## config.mk

```make
export PLATFORM = ihp-sg13g2
export DESIGN_NAME = mips_mem_dump
export DESIGN_NICKNAME = d
export VERILOG_FILES = /design/src/rtl/mips_dbg_pkg.sv /design/src/rtl/dump_checksum.sv /design/src/rtl/mips_mem_dump.sv
export SDC_FILE = /design/constraint.sdc
export NUM_CORES = 1
export LEC_CHECK = 0
export BUFFER_PORTS_ARGS = -buffer_cell sg13g2_buf_1
export CAP_MARGIN = 15
export CELL_PAD_IN_SITES_DETAIL_PLACEMENT = 1
export CELL_PAD_IN_SITES_GLOBAL_PLACEMENT = 1
export CORE_UTILIZATION = 25
export DETAILED_ROUTE_END_ITERATION = 16
export GPL_TIMING_DRIVEN = 1
export HOLD_SLACK_MARGIN = 0.05
export PLACE_DENSITY_LB_ADDON = 0.12
export SYNTH_ARGS = -nofsm -noshare
export SYNTH_HDL_FRONTEND = slang
export SYNTH_SLANG_ARGS = --single-unit
```

## constraint.sdc

```tcl
create_clock -name clk -period 2.6 [get_ports clk]
set_input_delay 0.39 -clock clk [delete_from_list [all_inputs] [get_ports clk]]
set_output_delay 0.39 -clock clk [all_outputs]
set_load 0.03 [all_outputs]
```

## src/rtl/mips_dbg_pkg.sv

```systemverilog
// Shared types and default sizes for the MIPS debug memory-dump block.
// Defines the dump FSM state encoding used by mips_mem_dump.
package mips_dbg_pkg;

  localparam int DEF_ADDR_WIDTH = 6;
  localparam int DEF_DATA_WIDTH = 32;

  typedef enum logic [2:0] {
    ST_IDLE = 3'd0,
    ST_READ = 3'd1,
    ST_CAPT = 3'd2,
    ST_SEND = 3'd3,
    ST_DONE = 3'd4
  } dump_state_t;

endpackage

```

## src/rtl/dump_checksum.sv

```systemverilog
// Running modulo-2^DATA_WIDTH sum of dumped words; cleared at the start of each dump.
// Only built when MIPS_DUMP_CHECKSUM_EN is defined.
module dump_checksum #(
  parameter int DATA_WIDTH = 32
) (
  input  logic                  clk,
  input  logic                  rst,
  input  logic                  clear,
  input  logic                  add_en,
  input  logic [DATA_WIDTH-1:0] data,
  output logic [DATA_WIDTH-1:0] sum
);

  logic [DATA_WIDTH-1:0] r_sum;

  always_ff @(posedge clk) begin
    if (rst) begin
      r_sum <= '0;
    end else if (clear) begin
      r_sum <= '0;
    end else if (add_en) begin
      r_sum <= r_sum + data;
    end
  end

  assign sum = r_sum;

endmodule

```

## src/rtl/mips_mem_dump.sv

```systemverilog
// Streams a window of a synchronous-read memory out over a valid/ready port while holding the CPU.
// Optional checksum of the streamed words is enabled with the macro MIPS_DUMP_CHECKSUM_EN.
module mips_mem_dump
  import mips_dbg_pkg::*;
#(
  parameter int ADDR_WIDTH = DEF_ADDR_WIDTH,
  parameter int DATA_WIDTH = DEF_DATA_WIDTH
) (
  input  logic                  clk,
  input  logic                  rst,
  input  logic                  start,
  input  logic [ADDR_WIDTH-1:0] base_addr,
  input  logic [ADDR_WIDTH:0]   word_count,
  output logic                  busy,
  output logic                  cpu_hold,
  output logic                  mem_rd_en,
  output logic [ADDR_WIDTH-1:0] mem_rd_addr,
  input  logic [DATA_WIDTH-1:0] mem_rd_data,
  output logic                  out_valid,
  input  logic                  out_ready,
  output logic [DATA_WIDTH-1:0] out_data,
  output logic [ADDR_WIDTH-1:0] out_addr,
  output logic                  out_last,
  output logic                  done,
  output logic [DATA_WIDTH-1:0] checksum
);

  dump_state_t           r_state;
  dump_state_t           w_next_state;
  logic [ADDR_WIDTH-1:0] r_addr;
  logic [ADDR_WIDTH:0]   r_remaining;
  logic [DATA_WIDTH-1:0] r_out_data;
  logic [ADDR_WIDTH-1:0] r_out_addr;
  logic                  w_start_accept;
  logic                  w_handshake;
  logic                  w_last_word;

  assign w_start_accept = (r_state == ST_IDLE) && start;
  assign w_handshake    = (r_state == ST_SEND) && out_ready;
  assign w_last_word    = (r_remaining == {{ADDR_WIDTH{1'b0}}, 1'b1});

  always_ff @(posedge clk) begin
    if (rst) begin
      r_state     <= ST_IDLE;
      r_addr      <= '0;
      r_remaining <= '0;
      r_out_data  <= '0;
      r_out_addr  <= '0;
    end else begin
      r_state <= w_next_state;
      // Inputs are latched only on an accepted start, so changes while busy are ignored.
      if (w_start_accept) begin
        r_addr      <= base_addr;
        r_remaining <= word_count;
      end
      if (r_state == ST_CAPT) begin
        r_out_data <= mem_rd_data;
        r_out_addr <= r_addr;
      end
      if (w_handshake) begin
        r_addr      <= r_addr + 1'b1;
        r_remaining <= r_remaining - 1'b1;
      end
    end
  end

  always_comb begin
    w_next_state = r_state;
    busy         = 1'b1;
    mem_rd_en    = 1'b0;
    out_valid    = 1'b0;
    out_last     = 1'b0;
    done         = 1'b0;
    case (r_state)
      ST_IDLE: begin
        busy = 1'b0;
        if (start) begin
          w_next_state = (word_count != '0) ? ST_READ : ST_DONE;
        end
      end
      ST_READ: begin
        mem_rd_en    = 1'b1;
        w_next_state = ST_CAPT;
      end
      ST_CAPT: begin
        w_next_state = ST_SEND;
      end
      ST_SEND: begin
        out_valid = 1'b1;
        out_last  = w_last_word;
        if (w_handshake) begin
          w_next_state = w_last_word ? ST_DONE : ST_READ;
        end
      end
      ST_DONE: begin
        done         = 1'b1;
        w_next_state = ST_IDLE;
      end
      default: begin
        w_next_state = ST_IDLE;
      end
    endcase
  end

  assign cpu_hold    = busy;
  assign mem_rd_addr = r_addr;
  assign out_data    = r_out_data;
  assign out_addr    = r_out_addr;

`ifdef MIPS_DUMP_CHECKSUM_EN
  dump_checksum #(
    .DATA_WIDTH(DATA_WIDTH)
  ) u_checksum (
    .clk   (clk),
    .rst   (rst),
    .clear (w_start_accept),
    .add_en(w_handshake),
    .data  (r_out_data),
    .sum   (checksum)
  );
`else
  assign checksum = '0;
`endif

endmodule

```

# Yosys cells after proc, flatten, opt, wreduce, memory -nomap -nowiden

Cells that the tools add are included.

Add/subtract/negate cells: 2
Equal/unequal tests: 7
Muxes and demuxes: 14
Reductions and logical operators: 6

Operators with widths:

| kind                | count |
|---|---|
| $mux 7              | 2 |
| $mux 3              | 4 |
| $mux 6              | 2 |
| $pmux 3 s4          | 1 |
| $eq 7x1->1 const B  | 1 |
| $reduce_bool 7->1   | 1 |
| $sub 7x1->7 const B | 1 |
| $add 6x1->6 const B | 1 |
| $eq 3x2->1 const B  | 2 |
| $mux 1              | 5 |
| $ne 2x2->1 const B  | 2 |
| $eq 3x1->1 const B  | 1 |
| $eq 3x3->1 const B  | 1 |
| $logic_not 3->1     | 1 |
| $logic_and 1x1->1   | 2 |
| $reduce_and 2->1    | 1 |
| $reduce_bool 2->1   | 1 |

Flip-flop bits (word level): 54
Input bits: 49
Output and inout bits: 82
Word-level logic and storage cells: 34

# Longest topological paths before layout

Gate-level depths: netlist of the first run.

Depth in word-level cells: 4
Gate-level depth with buffers: 7
Mapped depth without buffers: 4

# Worst setup path before layout of the first run

Ideal clock, no wire load.

Path type: flip-flop to output port
Start: reg r_state[0]
End: out out_last
Data arrival time: 0.826 ns
Path slack: 1.384 ns
Cell stages (with the launch flop): 5
Path buffers: 0
Cell sequence: dfrbpq_1 -> nor2b_2 -> and2_1 -> nand2_2 -> inv_1

Word-level cells in the longest chain between the ends: 2

Ends and longest elaborated chain:

| what                   | RTL line            | text |
|---|---|---|
| start, declared        | mips_mem_dump.sv:28 | `dump_state_t r_state;` |
| start signal, assigned | mips_mem_dump.sv:50 | `r_state <= w_next_state;` |
| $eq 3x2->1             | mips_mem_dump.sv:74 | `case (r_state)` |
| $mux 1                 | mips_mem_dump.sv:74 |  |
| end, declared          | mips_mem_dump.sv:23 | `output logic out_last,` |

Every way passes these cells.

# Worst setup path in the final report of the first run

Start: reg r_remaining[2]
End: out out_last

Word-level cells in the longest chain between the ends: 2

Ends and longest elaborated chain:

| what                   | RTL line            | text |
|---|---|---|
| start, declared        | mips_mem_dump.sv:31 | `logic [ADDR_WIDTH:0] r_remaining;` |
| start signal, assigned | mips_mem_dump.sv:54 | `r_remaining <= word_count;` |
| start signal, assigned | mips_mem_dump.sv:62 | `r_remaining <= r_remaining - 1'b1;` |
| $eq 7x1->1             | mips_mem_dump.sv:40 | `assign w_last_word = (r_remaining == {{ADDR_WIDTH{1'b0}}, 1'b1});` |
| $mux 1                 | mips_mem_dump.sv:74 |  |

Every way passes these cells.

==> impl_metrics.csv, run 1 <==
group,metric,value,unit
die,coreArea,19900,um2
logic_synthesis,synth_top_area_share,51.9,%
timing,min_period,1490,ps
routing,totalWireLength,13000,um
layout,num_antenna_cells,0,
hold_path,hold_path.class,"reg2reg",
logic_synthesis,synth_top_area_cell,"dfrbpq_1",
routing,metal3_length,6240,um
logic_synthesis,synthMuxAreaShare,0,%
clock_network,cts_root_buffer,"buf_8",
layout,regArea,2650,um2
status,status,"finished, final reports clean",
clock_network,cts_sinks,54,
setup_path,cp_top_family,"simple AND/OR/NAND/NOR gates",
logic_synthesis,synthFlopType,"dfrbpq_1",
clock_network,cts_resized,0,
global_routing,grt_max_degree,9,
global_routing,grt_pass1_vias,2794,
setup_path,startpoint_type,"flip-flop",
logic_synthesis,yosysWarnings,1,
pwr,power.leakage,824,nW
logic_synthesis,synth-seq-cells,54,
die,chipWidth,178,um
logic_synthesis,syn_inst,328,
routing,drc_errors,0,
pwr,finalPower,2.08,mW
die,dieArea,31600,um2
routing,wl_metal4,18,um
routing,ant_nets,0,
clock_network,clock_latency,180,ps
die,start_util,25.6,%
layout,nets,541,
place,gp_congestion,0.518,
clock_network,ctsHoldBuffers,0,
routing,num_vias,2471,
timing,drv_fanout,0,
logic_synthesis,synth_common_cells,"81 x nand2_1, 56 x a21oi_1, 54 x dfrbpq_1, 40 x buf_1, 10 x a22oi_1",
timing,rsz0062_at_grt,"no",
run,maxCapViolCount,0,
clock_network,clk_pin_slew,30,ps
clock_network,cts_tree,"done",
layout,multi_input_area,1870,um2
pwr,irDropWorstVdd,3.61,mV
timing,setup_ws,1110,ps
routing,wl_per_cell,26.5,um
place,portBuffers,98,
global_routing,antenna_found_initial,0,
die,die_y,178,um
layout,n_fill_cell,1524,
setup_path,cp.buffers_inverters,2,
setup_path,critPathMaxFanout,4,
routing,first_pass_iters,4,
global_routing,gr-total-overflow,0,
place,placed_area,6060,um2
clock_network,cts_setup_buffers,0,
place,dp_hpwl,10700,um
layout,syn2layout_area_growth,23.3,%
die,fp-row-count,37,
timing,period_share,57.4,%
clock_network,ctsLongestPathBuffers,2,
setup_path,cp_slowest_cell,"or4_1",
logic_synthesis,ys_top_cells_by_area,"dfrbpq_1 52%, nand2_1 12%, a21oi_1 10%, buf_1 5.7%, buf_8 2.3%",
place,dp_cells,481,
pwr,powerDensity,330,nW/um2
routing,wl_metal2,6770,um
logic_synthesis,synth_compound_area_share,14.3,%
timing,setup_violations,0,
logic_synthesis,synthXorXnorAreaFrac,0.285,%
place,dp_slack,1170,ps
timing,max_freq,670,MHz
logic_synthesis,syn-cell-area,5100,um2
layout,post-route-util,31.5,%
layout,stdcell_area,6290,um2
die,tap_cells,0,
logic_synthesis,synthSimpleGateAreaFrac,22.0,%
timing,relSlewSlack,84.5,%
layout,layout.cells.non_filler,492,
timing,maxSlewViolCount,0,
timing,fin_skew,2.27,ps
logic_synthesis,synth.most_common_cell,"nand2_1",
logic_synthesis,synth_comb_area_leader,"simple AND/OR/NAND/NOR gates",
global_routing,grtUsageTotal,5.59,%
timing,hold-worst-slack,294,ps
setup_path,critPathRequiredTime,2210,ps
logic_synthesis,seq_area_frac_synth,51.9,%
clock_network,numCtsBuffers,9,
setup_path,worstPathCellList,"or4_1 -> nor4_2 -> nand2_2 -> inv_1 -> buf_1",
global_routing,grt_pass1_wl,19700,um
timing,hold_viol,0,
timing,fin_setup_tns,0,ps
logic_synthesis,avgSynthCellArea,15.5,um2
setup_path,endpoint_kind,"output pin",
logic_synthesis,yosysUniqueCellTypes,32,
timing,tightest_slew,387,ps
clock_network,h-tree-depth,3,
die,num_io_pins,131,
setup_path,critPathMaxStageDelay,250,ps
layout,drive_gt1_share,3.66,%
setup_path,crit_type,"reg2out",
setup_path,cp.arrival,1100,ps
routing,drtIter0Drc,77,
routing,vias_per_cell,5.02,
## cell families (layout without fill, tap and decap cells)
logic type,count (synthesis),count (layout)
AO/OA/AOI/OAI,77,77
XOR/XNOR,1,1
buffers and inverters,61,141
flip-flops,54,54
other,2,86
AND/OR/NAND/NOR,133,133
## metal layers
| metal | share of wire, % | GRT usage (%) |
|---|---|---|
| Metal5 | 0 | 0 |
| Metal4 | 0.14 | 0 |
| Metal3 | 48 | 9.48 |
| Metal2 | 52 | 13.2 |
## path summary, 6_finish.rpt
| path | slack [ps] | from | to | cells past startpoint |
|---|---|---|---|---|
| max | 1110 | r_remaining[2]$_SDFFE_PP0P_ | out_last | 5 |
| min | 290 | out_data[15]$_SDFFE_PP0P_ | out_data[15]$_SDFFE_PP0P_ | 2 |
| max reg2reg | 1230 | r_state[2]$_SDFFE_PP0P_ | out_data[18]$_SDFFE_PP0P_ | 7 |
| min reg2reg | 290 | out_data[15]$_SDFFE_PP0P_ | out_data[15]$_SDFFE_PP0P_ | 2 |
## worst register-to-register path: stages, from the launching register on
cell	delay (ps)
dfrbpq_1	220
nor2_2	130
and2_2	200
buf_1	190
buf_1	140
buf_1	190
nand2_1	90
a21oi_1	80
## cell type report
cell class              count  share of cell area (%)
clock buffers               9                    3.38
clock inverters             2                   0.173
inverters                   9                   0.779
multi-input cells         211                    29.7
flip-flops and latches     54                    42.1
tie cells                  86                    9.93
repair buffers            121                    14.0
## report_power, final
| group | switching [mW] | internal, mW |
|---|---|---|
| sequential | 0.0341 | 1.22 |
| clock | 0.209 | 0.257 |
| combinational | 0.257 | 0.0972 |
| total | 0.501 | 1.57 |
## layout by cell type (no fill, tap or decap), drive strengths merged, types with 4 or more instances in the layout
cell,synthesis,routed
a21oi,56,56
a22oi,10,10
and2,4,4
buf,52,130
dfrbpq,54,54
inv,9,11
nand2,83,83
nand3,7,7
nand4,4,4
nor2,9,9
nor3,9,9
nor4,6,6
o21ai,8,8
tiehi,1,54
tielo,1,32
## flip-flops by register name (all words and copies together) (netlist names)
signal       flops
r_state          3
r_remaining      7
mem_rd_addr      6
out_data        32
out_addr         6
Power figures use the tool's default switching activity.
==> run 2: changes to the inputs <==
Settings changed: ABC_AREA from default to 1.
Clock period 2.6 ns to 1.28 ns, I/O delays scaled along.
==> impl_metrics.csv, run 2 <==
group,metric,value,unit
timing,hold_viol,0,
status,status,"finished, final reports clean",
routing,totalWireLength,12600,um
logic_synthesis,yosysWarnings,1,
setup_path,endpoint_kind,"output pin",
routing,num_vias,2452,
logic_synthesis,synthFlopType,"dfrbpq_1",
clock_network,ctsLongestPathBuffers,2,
routing,ant_nets,0,
global_routing,gr-total-overflow,0,
setup_path,critPathRequiredTime,1090,ps
clock_network,cts_root_buffer,"buf_8",
timing,maxSlewViolCount,0,
timing,tightest_slew,261,ps
layout,n_fill_cell,1481,
layout,nets,568,
pwr,powerDensity,743,nW/um2
clock_network,cts_resized,0,
logic_synthesis,synth_top_area_cell,"dfrbpq_1",
logic_synthesis,seq_area_frac_synth,53.2,%
routing,wl_per_cell,24.2,um
global_routing,grt_pass1_vias,2783,
timing,fin_setup_tns,0,ps
layout,layout_common_cells,"127 x buf_1, 56 x inv_1, 54 x dfrbpq_1, 54 x tiehi",
die,die_y,176,um
layout,num_antenna_cells,0,
die,tap_cells,0,
pwr,irDropWorstVdd,6.06,mV
timing,period_share,89.3,%
run,maxCapViolCount,0,
clock_network,clk_pin_slew,30,ps
die,fp-row-count,36,
die,dieArea,31000,um2
setup_path,reg2reg_slack,150,ps
clock_network,numCtsBuffers,9,
hold_path,hold_path.class,"in2reg",
setup_path,cp.buffers_inverters,3,
timing,rsz0062_at_grt,"no",
timing,min_period,1140,ps
timing,relSlewSlack,89.6,%
setup_path,cp_slowest_cell,"dfrbpq_1",
global_routing,grt_max_degree,9,
setup_path,startpoint_type,"flip-flop",
logic_synthesis,syn_inst,343,
layout,largest_reg_flops,32,
place,gp_congestion,0.525,
die,num_io_pins,131,
logic_synthesis,avgSynthCellArea,14.5,um2
clock_network,ctsHoldBuffers,0,
logic_synthesis,synth-seq-cells,54,
logic_synthesis,syn-cell-area,4970,um2
routing,drc_errors,0,
clock_network,h-tree-depth,3,
place,dp_hpwl,10600,um
place,portBuffers,98,
clock_network,clock_latency,180,ps
die,start_util,26.0,%
routing,metal3_length,6050,um
layout,drive_gt1_share,4.05,%
pwr,power.leakage,764,nW
routing,wl_metal2,6500,um
setup_path,worstPathCellList,"nand3_1 -> inv_1 -> nand2_1 -> inv_1 -> buf_1",
setup_path,critPathMaxStageDelay,250,ps
routing,vias_per_cell,4.72,
logic_synthesis,synth_top_area_share,53.2,%
layout,syn2layout_area_growth,28.4,%
layout,final_common_cell,"buf_1",
timing,drv_fanout,0,
routing,topRoutingLayerUsed,"Metal3",
global_routing,grtUsageTotal,5.49,%
timing,fin_skew,4.89,ps
setup_path,cp.arrival,950,ps
global_routing,antenna_found_initial,0,
global_routing,grt_pass1_wl,18900,um
setup_path,crit_type,"reg2out",
die,chipWidth,176,um
setup_path,crit_path_frequent_cell,"inv_1",
timing,setup_violations,0,
logic_synthesis,yosysUniqueCellTypes,27,
timing,max_freq,875,MHz
logic_synthesis,ys_top_cells_by_area,"dfrbpq_1 53%, a21oi_1 9.7%, o21ai_1 9.7%, buf_1 6.6%, inv_1 5.9%",
clock_network,cts_sinks,54,
routing,drtIter0Drc,83,
logic_synthesis,synth_common_cells,"54 x dfrbpq_1, 54 x inv_1, 53 x a21oi_1, 53 x o21ai_1, 45 x buf_1",
routing,wl_metal4,0,um
setup_path,cp_top_family,"buffers and inverters",
routing,first_pass_iters,4,
die,coreArea,19100,um2
clock_network,cts_setup_buffers,0,
clock_network,cts_tree,"done",
setup_path,critPathMaxFanout,7,
pwr,finalPower,4.75,mW
run 2: worst register-to-register path, stage delays in order (launching register included):
cell and delay (ps):
dfrbpq_1 210, inv_1 60, nor2_1 80, nand3_1 140, buf_1 180, o21ai_1 180, nor2b_1 60, nor3_1 80
run 2: cells by family (layout without fill, tap and decap cells):
kind of cell / after synthesis / after routing / synth area share, %
AND/OR/NAND/NOR: 71 / 71 / 12.2
flip-flops: 54 / 54 / 53.2
XOR/XNOR: 1 / 1 / 0.292
AO/OA/AOI/OAI: 110 / 110 / 20.4
buffers and inverters: 105 / 197 / 13.7
other: 2 / 86 / 0.292
run 2: metrics by stage:
| step | cells | utilization (%) | hold WS [ps] | setup slack (ps) | area (um2) |
|---|---|---|---|---|---|
| 6_report | 519 | 33.4 | 203 | 138 | 6390 |
| 5_1_grt | 519 | 33.4 | 200 | 19.0 | 6390 |
| 4_1_cts | 519 | 33.4 | 193 | 116 | 6390 |
| 3_5_place_dp | 508 | 32.2 | 278 | 158 | 6160 |
| 3_3_place_gp | 508 | 32.2 | 272 | 198 | 6160 |
| 2_1_floorplan | 427 | - | 286 | 307 | 5580 |
run 2: final cells by class:
type                            count  area (um2)  share of cell area [%]
Inverter                           56         312                    4.89
Clock buffer                        9         212                    3.32
Clock inverter                      2        10.9                   0.170
Tie cell                           86         624                    9.77
Timing Repair Buffer              130         949                    14.9
Multi-Input combinational cell    182        1630                    25.6
Sequential cell                    54        2650                    41.4
run 2: where the power goes:
group / switching (mW) / internal, mW
registers: 0.0959 / 2.65
logic: 0.752 / 0.288
clock network: 0.433 / 0.523
total: 1.28 / 3.47
run 2: final timing paths:
path                                          startpoint                     endpoint  cells after the start
worst max-delay path             r_state[1]$_SDFFE_PP0P_                     out_last                      5
worst min-delay path                       word_count[3]  r_remaining[3]$_SDFFE_PP0P_                      3
worst max register to register   r_state[0]$_SDFFE_PP0P_  mem_rd_addr[2]$_SDFFE_PP0P_                      7
worst min register to register  out_addr[5]$_SDFFE_PP0P_     out_addr[5]$_SDFFE_PP0P_                      2
run 2: per-layer routing:
metal,global-route usage (%),vias up
Metal2,12.6,1065
Metal3,9.61,0
Metal4,0,0
Metal1,-,1387
Metal5,0,-
==> run 3: changes to the inputs <==
Settings changed: REMOVE_ABC_BUFFERS from default to 1.
==> impl_metrics.csv, run 3 (synthesized netlist as in run 2, its figures left out) <==
group,metric,value,unit
global_routing,grt_pass1_vias,2640,
global_routing,gr-total-overflow,0,
setup_path,endpoint_kind,"output pin",
pwr,irDropWorstVdd,12.6,mV
routing,first_pass_iters,4,
pwr,p_int,3.47,mW
pwr,powerDensity,739,nW/um2
pwr,finalPower,4.73,mW
clock_network,cts_root_buffer,"buf_8",
setup_path,cp_slowest_cell,"dfrbpq_1",
timing,relSlewSlack,90.3,%
timing,rsz0062_at_grt,"no",
run,maxCapViolCount,0,
die,chipWidth,176,um
routing,wl_per_cell,23.7,um
clock_network,ctsLongestPathBuffers,2,
hold_path,hold_path.class,"in2reg",
setup_path,crit_path_frequent_cell,"inv_1",
die,die_y,176,um
layout,drive_gt1_share,5.09,%
timing,fin_skew,3.15,ps
timing,hold_viol,0,
routing,drc_errors,0,
layout,final_common_cell,"buf_1",
timing,tightest_slew,244,ps
global_routing,antenna_found_initial,0,
timing,min_period,1150,ps
setup_path,worstPathCellList,"inv_1 -> nand3b_1 -> nor2_1 -> nand2_1 -> inv_1 -> buf_1",
pwr,combPwrFrac,22.1,%
timing,maxSlewViolCount,0,
timing,period_share,89.6,%
die,fp-row-count,36,
setup_path,cp.arrival,960,ps
setup_path,crit_type,"reg2out",
pwr,p_sw,1.25,mW
pwr,power.leakage,767,nW
routing,totalWireLength,12100,um
die,dieArea,31000,um2
die,start_util,26.0,%
routing,ant_nets,0,
clock_network,cts_sinks,54,
setup_path,critPathRequiredTime,1090,ps
clock_network,clk_pin_slew,30,ps
layout,post-route-util,33.4,%
pwr,power_frac_clock,19.8,%
place,dp_hpwl,10000,um
die,num_io_pins,131,
timing,drv_fanout,0,
place,gp_congestion,0.528,
clock_network,cts_tree,"done",
setup_path,cp_top_family,"simple AND/OR/NAND/NOR gates",
layout,layout_common_cells,"114 x buf_1, 56 x inv_1, 54 x dfrbpq_1, 54 x tiehi",
timing,max_freq,872,MHz
setup_path,critPathMaxFanout,4,
routing,drtIter0Drc,64,
setup_path,critPathMaxStageDelay,180,ps
routing,vias_per_cell,4.71,
status,status,"finished, final reports clean",
setup_path,cp.buffers_inverters,3,
timing,setup_violations,0,
clock_network,cts_setup_buffers,0,
global_routing,grt_pass1_wl,18100,um
clock_network,h-tree-depth,3,
global_routing,grtUsageTotal,5.29,%
global_routing,grt_max_degree,9,
layout,num_antenna_cells,0,
layout,syn2layout_area_growth,28.7,%
layout,nets,560,
pwr,sequentialPowerShare,58.1,%
place,portBuffers,98,
setup_path,startpoint_type,"flip-flop",
die,tap_cells,0,
pwr,p_sw_share,26.5,%
routing,num_vias,2406,
die,coreArea,19100,um2
clock_network,numCtsBuffers,9,
layout,largest_reg_flops,32,
clock_network,clock_latency,180,ps
[run 3: area by class of cell]
| class | count | area, um2 |
|---|---|---|
| flip-flops and latches | 54 | 2650 |
| multi-input cells | 182 | 1630 |
| inverters | 56 | 312 |
| repair buffers | 122 | 963 |
| tie cells | 86 | 624 |
| clock buffers | 9 | 212 |
| fillers | 1467 | 12700 |
| clock inverters | 2 | 10.9 |
[run 3: final timing paths]
check	start	end	slack (ps)	cells past startpoint
worst min-delay path	rst	r_state[2]$_SDFFE_PP0P_	170	2
worst max-delay path	r_remaining[2]$_SDFFE_PP0P_	out_last	130	6
worst min register to register	out_data[6]$_SDFFE_PP0P_	out_data[6]$_SDFFE_PP0P_	280	2
worst max register to register	r_state[0]$_SDFFE_PP0P_	r_remaining[1]$_SDFFE_PP0P_	150	8
[run 3: through the flow]
step	std cells	setup WS [ps]	setup TNS, ps	hold WS (ps)	instance area [um2]
5_1_grt	511	4.69	0	177	6400
2_1_floorplan	378	-663	-18880	242	5210
3_3_place_gp	500	175	0	272	6180
3_5_place_dp	500	115	0	276	6180
6_report	511	133	0	166	6400
4_1_cts	511	101	0	150	6400
[run 3: power groups by stage]
stage	clock network [mW]	registers (mW)	logic, mW
3_3_place_gp	0	2.77	1.05
5_1_grt	1.05	2.77	1.17
2_1_floorplan	0	2.97	0.488
4_1_cts	0.993	2.75	1.06
6_report	0.935	2.75	1.04
3_5_place_dp	0	2.78	1.06
[run 3: timing repair]
action                                  4_1_cts  5_1_grt
endpoints found under the setup margin        0        4
hold buffers                                  0        0
resized for setup                             0        1
[run 3: per-layer routing]
layer	vias up	wire, um	global-route usage (%)
Metal2	1020	6290	12.6
Metal1	1378	-	-
Metal4	0	57	0
Metal3	8	5760	8.88
Metal5	-	0	0
